## src/rtl/cache_arbiter_types.sv

```systemverilog
// -----------------------------------------------------------------------------
// cache_arbiter_types
// Shared types and constants for the I/D cache arbiter and its line/burst
// adapter: controller state encoding, requester select, and beat geometry.
// -----------------------------------------------------------------------------
package cache_arbiter_types;

  // Controller states.
  typedef enum logic [1:0] {
    IDLE = 2'd0,
    BUSY = 2'd1,
    DONE = 2'd2
  } arb_state_t;

  // Which cache owns (or last owned) the memory port.
  typedef enum logic {
    SEL_I = 1'b0,
    SEL_D = 1'b1
  } req_sel_t;

  // Beats per cache line and the width of the beat counter.
  localparam int NBEATS = 4;
  localparam int BEAT_W = $clog2(NBEATS);

  // Byte-offset bits inside a line; forced to zero on the memory address.
  localparam int OFFSET_W = 5;

endpackage

```

## src/rtl/line_burst_adapter.sv

```systemverilog
// -----------------------------------------------------------------------------
// line_burst_adapter
// Converts between a full cache line and a sequence of NBEATS memory beats.
// Holds the line buffer and the beat counter for the transaction in flight.
//
// Ports
//   clk         clock
//   rst         synchronous reset, active low
//   load        start of a transaction: clear beat counter, capture load_line
//   load_line   line to be written (ignored content for reads)
//   active      controller is in the burst phase
//   is_write    current transaction is a write
//   beat_ack    memory acknowledged the current beat
//   beat_rdata  read data of the current beat
//   beat_wdata  write data for the current beat (slice of the buffered line)
//   last_beat   acknowledged beat is the final one of the line
//   line_next   buffered line with the current read beat merged in
// -----------------------------------------------------------------------------
module line_burst_adapter
  import cache_arbiter_types::*;
#(
  parameter int LINE_W  = 256,
  parameter int BURST_W = 64
) (
  input  logic               clk,
  input  logic               rst,
  input  logic               load,
  input  logic [LINE_W-1:0]  load_line,
  input  logic               active,
  input  logic               is_write,
  input  logic               beat_ack,
  input  logic [BURST_W-1:0] beat_rdata,
  output logic [BURST_W-1:0] beat_wdata,
  output logic               last_beat,
  output logic [LINE_W-1:0]  line_next
);

  logic [BEAT_W-1:0] beat_q;
  logic [LINE_W-1:0] line_q;

  // NOTE: sequential state is assigned with non-blocking (<=) so every
  // register samples its inputs as they were before this clock edge.
  // NOTE: the line buffer is an ordinary register, not a RAM, so it is cleared
  // on reset like the rest of the state; nothing stale survives a reset.
  always_ff @(posedge clk) begin
    if (!rst) begin
      beat_q <= '0;
      line_q <= '0;
    end else if (load) begin
      beat_q <= '0;
      line_q <= load_line;
    end else if (active && beat_ack) begin
      beat_q <= beat_q + BEAT_W'(1);
      if (!is_write) begin
        line_q <= line_next;
      end
    end
  end

  // NOTE: the combinational output gets a full default first so no path
  // leaves it unassigned, which would otherwise infer a latch.
  always_comb begin
    line_next = line_q;
    line_next[beat_q*BURST_W +: BURST_W] = beat_rdata;
  end

  assign beat_wdata = line_q[beat_q*BURST_W +: BURST_W];
  assign last_beat  = active && beat_ack && (beat_q == BEAT_W'(NBEATS - 1));

endmodule

```

## src/rtl/cache_arbiter.sv

```systemverilog
// -----------------------------------------------------------------------------
// cache_arbiter
// Shares one burst-oriented memory port between an I-cache and a D-cache.
// One line transaction at a time; ties are broken round-robin, with D winning
// the first tie after reset.
//
// Ports
//   clk, rst                       clock, synchronous active-low reset
//   i_read/i_write/i_addr/i_wdata  I-cache line request
//   i_rdata/i_resp                 I-cache read line / completion pulse
//   d_*                            same set for the D-cache
//   pmem_read/pmem_write           memory command, held for the whole burst
//   pmem_address                   line-aligned memory address
//   pmem_wdata/pmem_rdata          beat data to/from memory
//   pmem_resp                      per-beat acknowledge from memory
// -----------------------------------------------------------------------------
module cache_arbiter
  import cache_arbiter_types::*;
#(
  parameter int LINE_W  = 256,
  parameter int BURST_W = 64
) (
  input  logic               clk,
  input  logic               rst,
  input  logic               i_read,
  input  logic               i_write,
  input  logic [31:0]        i_addr,
  input  logic [LINE_W-1:0]  i_wdata,
  output logic [LINE_W-1:0]  i_rdata,
  output logic               i_resp,
  input  logic               d_read,
  input  logic               d_write,
  input  logic [31:0]        d_addr,
  input  logic [LINE_W-1:0]  d_wdata,
  output logic [LINE_W-1:0]  d_rdata,
  output logic               d_resp,
  output logic               pmem_read,
  output logic               pmem_write,
  output logic [31:0]        pmem_address,
  output logic [BURST_W-1:0] pmem_wdata,
  input  logic [BURST_W-1:0] pmem_rdata,
  input  logic               pmem_resp
);

  arb_state_t state_q, state_d;
  req_sel_t   winner_q, last_q, grant;
  logic       write_q;
  logic [31:OFFSET_W] line_addr_q;
  logic [LINE_W-1:0]  i_rdata_q, d_rdata_q;

  logic               i_req, d_req, start, busy, last_beat;
  logic [LINE_W-1:0]  grant_wdata, line_next;
  logic [BURST_W-1:0] beat_wdata;

  assign i_req = i_read | i_write;
  assign d_req = d_read | d_write;
  assign start = (state_q == IDLE) && (i_req || d_req);
  assign busy  = (state_q == BUSY);

  // On a tie, grant whichever cache did not get the previous grant.
  always_comb begin
    grant = SEL_I;
    if (i_req && d_req) begin
      grant = (last_q == SEL_I) ? SEL_D : SEL_I;
    end else if (d_req) begin
      grant = SEL_D;
    end
  end

  assign grant_wdata = (grant == SEL_D) ? d_wdata : i_wdata;

  line_burst_adapter #(
    .LINE_W  (LINE_W),
    .BURST_W (BURST_W)
  ) u_adapter (
    .clk        (clk),
    .rst        (rst),
    .load       (start),
    .load_line  (grant_wdata),
    .active     (busy),
    .is_write   (write_q),
    .beat_ack   (pmem_resp),
    .beat_rdata (pmem_rdata),
    .beat_wdata (beat_wdata),
    .last_beat  (last_beat),
    .line_next  (line_next)
  );

  // State register.
  always_ff @(posedge clk) begin
    if (!rst) state_q <= IDLE;
    else      state_q <= state_d;
  end

  // Next-state logic. Requests arriving in DONE are not looked at.
  always_comb begin
    state_d = state_q;
    unique case (state_q)
      IDLE:    if (i_req || d_req) state_d = BUSY;
      BUSY:    if (last_beat)      state_d = DONE;
      DONE:                        state_d = IDLE;
      default:                     state_d = IDLE;
    endcase
  end

  // Transaction context and returned lines. A cache asserting both read and
  // write is treated as writing.
  always_ff @(posedge clk) begin
    if (!rst) begin
      winner_q    <= SEL_I;
      last_q      <= SEL_I;
      write_q     <= 1'b0;
      line_addr_q <= '0;
      i_rdata_q   <= '0;
      d_rdata_q   <= '0;
    end else begin
      if (start) begin
        winner_q    <= grant;
        last_q      <= grant;
        write_q     <= (grant == SEL_D) ? d_write : i_write;
        line_addr_q <= (grant == SEL_D) ? d_addr[31:OFFSET_W] : i_addr[31:OFFSET_W];
      end
      // Capture the final beat together with the line so rdata is valid in DONE.
      if (last_beat && !write_q) begin
        if (winner_q == SEL_D) d_rdata_q <= line_next;
        else                   i_rdata_q <= line_next;
      end
    end
  end

  // Output logic.
  always_comb begin
    pmem_read    = 1'b0;
    pmem_write   = 1'b0;
    pmem_address = '0;
    pmem_wdata   = '0;
    i_resp       = 1'b0;
    d_resp       = 1'b0;
    unique case (state_q)
      BUSY: begin
        pmem_read    = !write_q;
        pmem_write   = write_q;
        pmem_address = {line_addr_q, {OFFSET_W{1'b0}}};
        pmem_wdata   = write_q ? beat_wdata : '0;
      end
      DONE: begin
        i_resp = (winner_q == SEL_I);
        d_resp = (winner_q == SEL_D);
      end
      default: ;
    endcase
  end

  assign i_rdata = i_rdata_q;
  assign d_rdata = d_rdata_q;

endmodule

```

## config.mk

```make
export PLATFORM = ihp-sg13g2
export DESIGN_NAME = cache_arbiter
export DESIGN_NICKNAME = d
export VERILOG_FILES = /design/src/rtl/cache_arbiter_types.sv /design/src/rtl/line_burst_adapter.sv /design/src/rtl/cache_arbiter.sv
export SDC_FILE = /design/constraint.sdc
export NUM_CORES = 2
export LEC_CHECK = 0
export ABC_CLOCK_PERIOD_IN_PS = 2300
export BUFFER_PORTS_ARGS = -buffer_cell sg13g2_buf_2
export CAP_MARGIN = 40
export CORE_ASPECT_RATIO = 0.9
export CORE_MARGIN = 22
export CORE_UTILIZATION = 55
export DETAILED_ROUTE_END_ITERATION = 8
export PLACE_DENSITY_LB_ADDON = 0.2
export SYNTH_ARGS = -nofsm -noshare
export SYNTH_HDL_FRONTEND = slang
export SYNTH_HIERARCHICAL = 1
export SYNTH_SLANG_ARGS = --single-unit
```

## constraint.sdc

```tcl
create_clock -name clk -period 2.3 [get_ports clk]
set_clock_uncertainty 0.2 [all_clocks]
set_input_delay 0.345 -clock clk [delete_from_list [all_inputs] [get_ports clk]]
set_output_delay 0.345 -clock clk [all_outputs]
set_load 0.02 [all_outputs]
```

# Yosys cells after proc, flatten, opt, wreduce, memory -nomap -nowiden
# Cells that the tools add are included.
# W data, S select, Z words.
# word_totals
romBits,0
mem_count,0
in_bits,647
elab_cells,57
out_inout_bits,612
ram_bits,0
regBits,801
latch_bits,0
# op_classes
reduce_logical,14
shifts,3
mux,20
eq_ne,6
bitwise,4
n_div,0
order_cmp,0
multipliers,0
n_addsub,2
# ops
op,count
$mux W256,4
$bwmux W256,1
$shift A64 B34 Y256 const A,1
$shiftx A256 B9 Y64,1
$shiftx A64 B34 Y256,1
$mux W64,2
$neg A8 Y34,1
$mux W32,1
$mux W27,1
$mux W1,8
$reduce_and A2 Y1,4
$logic_and A1 B1 Y1,5
$eq A2 B2 Y1 const B,2
$mux W2,2
$ne A2 B1 Y1 const B,2
$pmux W2 S2,1
$add A2 B1 Y2 const B,1
$eq A2 B1 Y1 const B,1
$logic_not A2 Y1,1
$ne A2 B2 Y1 const B,1
$not A1 Y1,2
$or A1 B1 Y1,2
$reduce_bool A2 Y1,1
$reduce_or A2 Y1,1
other kinds (2),2

# Logic depth before layout (Yosys ltp)
# logic_depth
depth_word,6
depth_mapped,13
mapped_depth_nobuf,7

# Hierarchy
# Netlist, hierarchy kept.
# by_module_without_submodules
module,cells_per_inst,area_per_inst_um2,seq_area_each_um2,instances
cache_arbiter,2515,49817.9,26600.9,1
line_burst_adapter,1524,30749.8,12639.1,1

# Worst setup path before layout
# OpenSTA, ideal clock, no wires.
# synth_path
kind,input to register
start,input port d_read
end,register u_adapter.line_q[100]
path_stages,13
slack_ps,582
setup_time_ps,118
required_time_ps,1982
arrival_time_ps,1400
n_path_buf,6
cell_sequence,nor4_1 nand2b_1 buf_2 inv_1 buf_2 nor2b_2 buf_8 and2_2 buf_8 buf_16 buf_16 a22oi_1 nand2_1
# synth_between
elab_chain_len,5
elab_cells_between_ends,11
cone_classes,eq/ne (1); mux (4); bitwise (1); reduce/logical (5)
# synth_rtl
element,line,rtl
from (decl),cache_arbiter.sv:31,"input logic d_read,"
$or A1 B1 Y1 (*),cache_arbiter.sv:56,assign d_req = d_read | d_write;
$logic_or A1 B1 Y1 (*),cache_arbiter.sv:57,assign start = (state_q == IDLE) && (i_req || d_req);
$logic_and A1 B1 Y1 (*),cache_arbiter.sv:57,
net start,cache_arbiter.sv:51,"logic i_req, d_req, start, busy, last_beat;"
$ne A2 B1 Y1 (no line) or $reduce_bool A2 Y1 (tied branches),n/a,
$reduce_and A2 Y1 (no line),n/a,
to (signal assigned),line_burst_adapter.sv:51,line_q <= load_line;
to (signal assigned),line_burst_adapter.sv:55,line_q <= line_next;
to (decl),line_burst_adapter.sv:39,logic [LINE_W-1:0] line_q;
# Mark *: on every way through the listed nets, which the timed path passes. The rest lies on a longest branch.
# A chain may end at the register's enable or synchronous reset.

# Final worst setup path
# layout_path
start,input port i_write
end,register line_addr_q[13] (netlist bit)
# layout_between
elab_chain_len,4
elab_cells_between_ends,6
cone_classes,mux (2); bitwise (1); reduce/logical (3)
# layout_rtl
element,line,rtl
from (decl),cache_arbiter.sv:26,"input logic i_write,"
$or A1 B1 Y1 (*),cache_arbiter.sv:55,assign i_req = i_read | i_write;
$logic_and A1 B1 Y1,cache_arbiter.sv:63,if (i_req && d_req) begin
$mux W1,cache_arbiter.sv:63,
$mux W27,cache_arbiter.sv:121,line_addr_q <= (grant == SEL_D) ? d_addr[31:OFFSET_W] : i_addr[31:OFFSET_W];
to (signal assigned),cache_arbiter.sv:121,
to (decl),cache_arbiter.sv:48,logic [31:OFFSET_W] line_addr_q;
# Mark *: on every way between the ends. The rest lies on a longest branch, timed or not.

==> impl_metrics.py <==
metrics = {
    "run_status": {
        "violations": "fanout limit, setup timing",
        "outcome": "complete, but fails checks",
    },
    "synthesis": {
        "synth_cells": 4039,
        "synth-compound-area-share_pct": 7.31,
        "synth-xor-area-share_pct": 0.0360,
        "synth_cell_types": 30,
        "ys_ff_latch": 801,
        "synth_top_area_share_pct": 48.7,
        "synth_simple_gate_area_share_pct": 14.9,
        "ys.flop_type": "dfrbpq_1",
        "synthesis.area_um2": 80600,
        "synth_mux_area_share_pct": 20.6,
        "ys_warn_count": 4,
        "synth_comb_area_leader": "multiplexers",
        "synth_area_per_cell_um2": 19.9,
        "synth_area_leaders": "dfrbpq_1 (49%), mux2_1 (14%), nand2_1 (4.9%)",
        "yosysTopAreaCell": "dfrbpq_1",
        "seq_area_frac_synth_pct": 48.7,
    },
    "clock_tree": {
        "clk_latency_ns": 0.35,
        "clk_path_buf_depth": 3,
        "htreeDepth": 4,
        "cts.sinks": 801,
        "root_buffer": "buf_16",
        "clkSlewWorstSetupHoldPaths_ns": 0.03,
        "cts_tree": "built",
        "cts_buffers": 118,
    },
    "drt": {
        "drt.antenna.violating_nets": 0,
        "post-route-drc-count": 0,
        "dr.pass1.iters": 7,
        "drt_iter0_drc": 2590,
        "vias": 38700,
        "wl_um": 243000,
        "routedWlPerCell_um": 37.3,
        "viasPerCell": 5.93,
    },
    "floorplan": {
        "pin_count": 1259,
        "rows": 95,
        "tap_cells": 0,
        "die_w_um": 447,
        "initial_core_util_pct": 55.7,
        "die_area_um2": 182000,
        "die_h_um": 407,
        "core_area_um2": 145000,
    },
    "placement": {
        "dpl-instance-area_um2": 96200,
        "gp_congestion": 0.659,
        "port_buffers": 1243,
        "hpwl_um": 202000,
    },
    "sta": {
        "finalCriticalPeriod_ns": 2.32,
        "slew_viol_final": 0,
        "maxSlewHeadroom_pct": 85.5,
        "setup_viol_count_final": 1,
        "period_share_pct": 101,
        "tightest_slew_ns": 0.365,
        "drv_fanout": 1,
        "fin_ws_ns": -0.0226,
        "fmax_mhz": 431,
        "hold_viol_final": 0,
        "whs_ns": 0.0715,
        "rsz0062_at_grt": "false",
    },
    "final_layout": {
        "num_antenna_cells": 0,
        "area_growth_pct": 28.0,
        "layout.cells.most_common": "buf_2",
        "final_cell_mix": "buf_2 (1,321), dfrbpq_1 (801), tiehi (801), mux2_1 (641), nand2_1 (540)",
        "nets": 7163,
        "drive_gt1_share_pct": 25.2,
        "fin_area_um2": 103000,
        "fillers": 6514,
    },
    "min_path": {
        "hold_path.class": "in2reg",
    },
    "global_routing": {
        "antenna_found_initial": 0,
        "grt_pass1_vias": 39200,
        "grt_pass1_wl_um": 337000,
        "grt_max_degree": 17,
        "gr-total-overflow": 0,
        "grt_usage_pct": 16.6,
    },
    "setup_path": {
        "critical_path_required_ns": 2.34,
        "critPathKind": "in2reg",
        "critPathCaptureType": "flip-flop",
        "start_kind": "primary input",
        "arrival_ns": 2.36,
        "path_max_fanout": 8,
        "reg2reg_slack_ns": 0.15,
    },
    "power": {
        "p_per_area_nw_per_um2": 345,
        "cellLeakagePower_nw": 3350,
        "peakVddDrop_uv": 12100,
        "totalPowerFinal_mw": 35.6,
    },
    "flow_run": {
        "maxCapViolations": 0,
    },
}
## Yosys cell counts (67+ instances only)
cell      count
and2_1      349
nand2_1     540
nand3_1     257
buf_1        67
buf_4        73
a21oi_1     312
a22oi_1     258
mux2_1      641
dfrbpq_1    801
mux2_2      127
buf_2       110
nand2b_1    259
## routing by layer
layer / routed length, um / up-vias / track usage, %
Metal5: 336 / - / 0.0628
Metal4: 11500 / 24 / 0.704
Metal3: 115000 / 1429 / 28.2
Metal2: 117000 / 18200 / 38.6
Metal1: - / 19000 / -
## state kept, by name, indices dropped and copies added, names as in the netlist
signal	flops
u_adapter/beat_q	2
last_q	1
write_q	1
u_adapter/line_q	256
d_rdata	256
line_addr_q	27
i_rdata	256
state_q	2
## per-stage QoR
stage / setup TNS (ns) / util (%) / std cells / setup WS [ns]
after global routing: 0 / 71.3 / 6527 / 0.00258
final: -0.0226 / 71.3 / 6527 / -0.0226
after floorplan: 0 / - / 4842 / 0.582
after detailed placement: 0 / 66.4 / 6335 / 0.0505
after CTS: 0 / 71.2 / 6525 / 0.00305
after global placement: 0 / 66.4 / 6334 / 0.146
## where the power goes
| part | switching, mW | internal (mW) |
|---|---|---|
| Combinational | 1.83 | 1.50 |
| Clock | 4.30 | 8.19 |
| Sequential | 0.270 | 19.5 |
## worst max-delay path: stages
cell,delay (ns)
dlygate4sd3_1,0.37
buf_2,0.09
o21ai_1,0.14
nor2b_2,0.22
buf_8,0.15
buf_4,0.13
buf_4,0.14
buf_2,0.13
a21oi_1,0.11
a21oi_1,0.12
dlygate4sd3_1,0.40
## final timing paths
path | start | endpoint | cells past startpoint
setup / recovery | i_write | line_addr_q[13]$_SDFFE_PN0P_ | 11
hold / removal | pmem_resp | u_adapter/beat_q[1]$_SDFFE_PP0P_ | 4
setup reg to reg | state_q[1]$_SDFFE_PN0P_ | line_addr_q[18]$_SDFFE_PN0P_ | 9
hold reg to reg | i_rdata[110]$_SDFFE_PN0P_ | i_rdata[110]$_SDFFE_PN0P_ | 2
## layout make-up
| type | count | area (um^2) | area share [%] |
|---|---|---|---|
| flip-flops and latches | 801 | 39200 | 38.0 |
| multi-input cells | 2863 | 34600 | 33.5 |
| repair buffers | 1923 | 17600 | 17.1 |
| clock buffers | 130 | 5900 | 5.72 |
| tie cells | 806 | 5850 | 5.67 |
| inverters | 3 | 16.3 | 0.0158 |
| clock inverters | 1 | 5.44 | 0.00528 |
## timing repair
| action | 4_1_cts | 5_1_grt |
|---|---|---|
| resized for setup | 6 | 20 |
| setup buffers | 0 | 2 |
| hold endpoints to repair | 30 | 0 |
| hold buffers | 59 | 0 |
| pin swaps | 0 | 1 |
| setup endpoints to repair | 19 | 84 |
## cell families after synthesis
kind of cell | count (synthesis)
buf+inv | 372
xor+xnor | 2
simple gates | 1430
flops | 801
mux | 832
compound gates | 599
other cells | 3
Power figures use the tool's default switching activity.
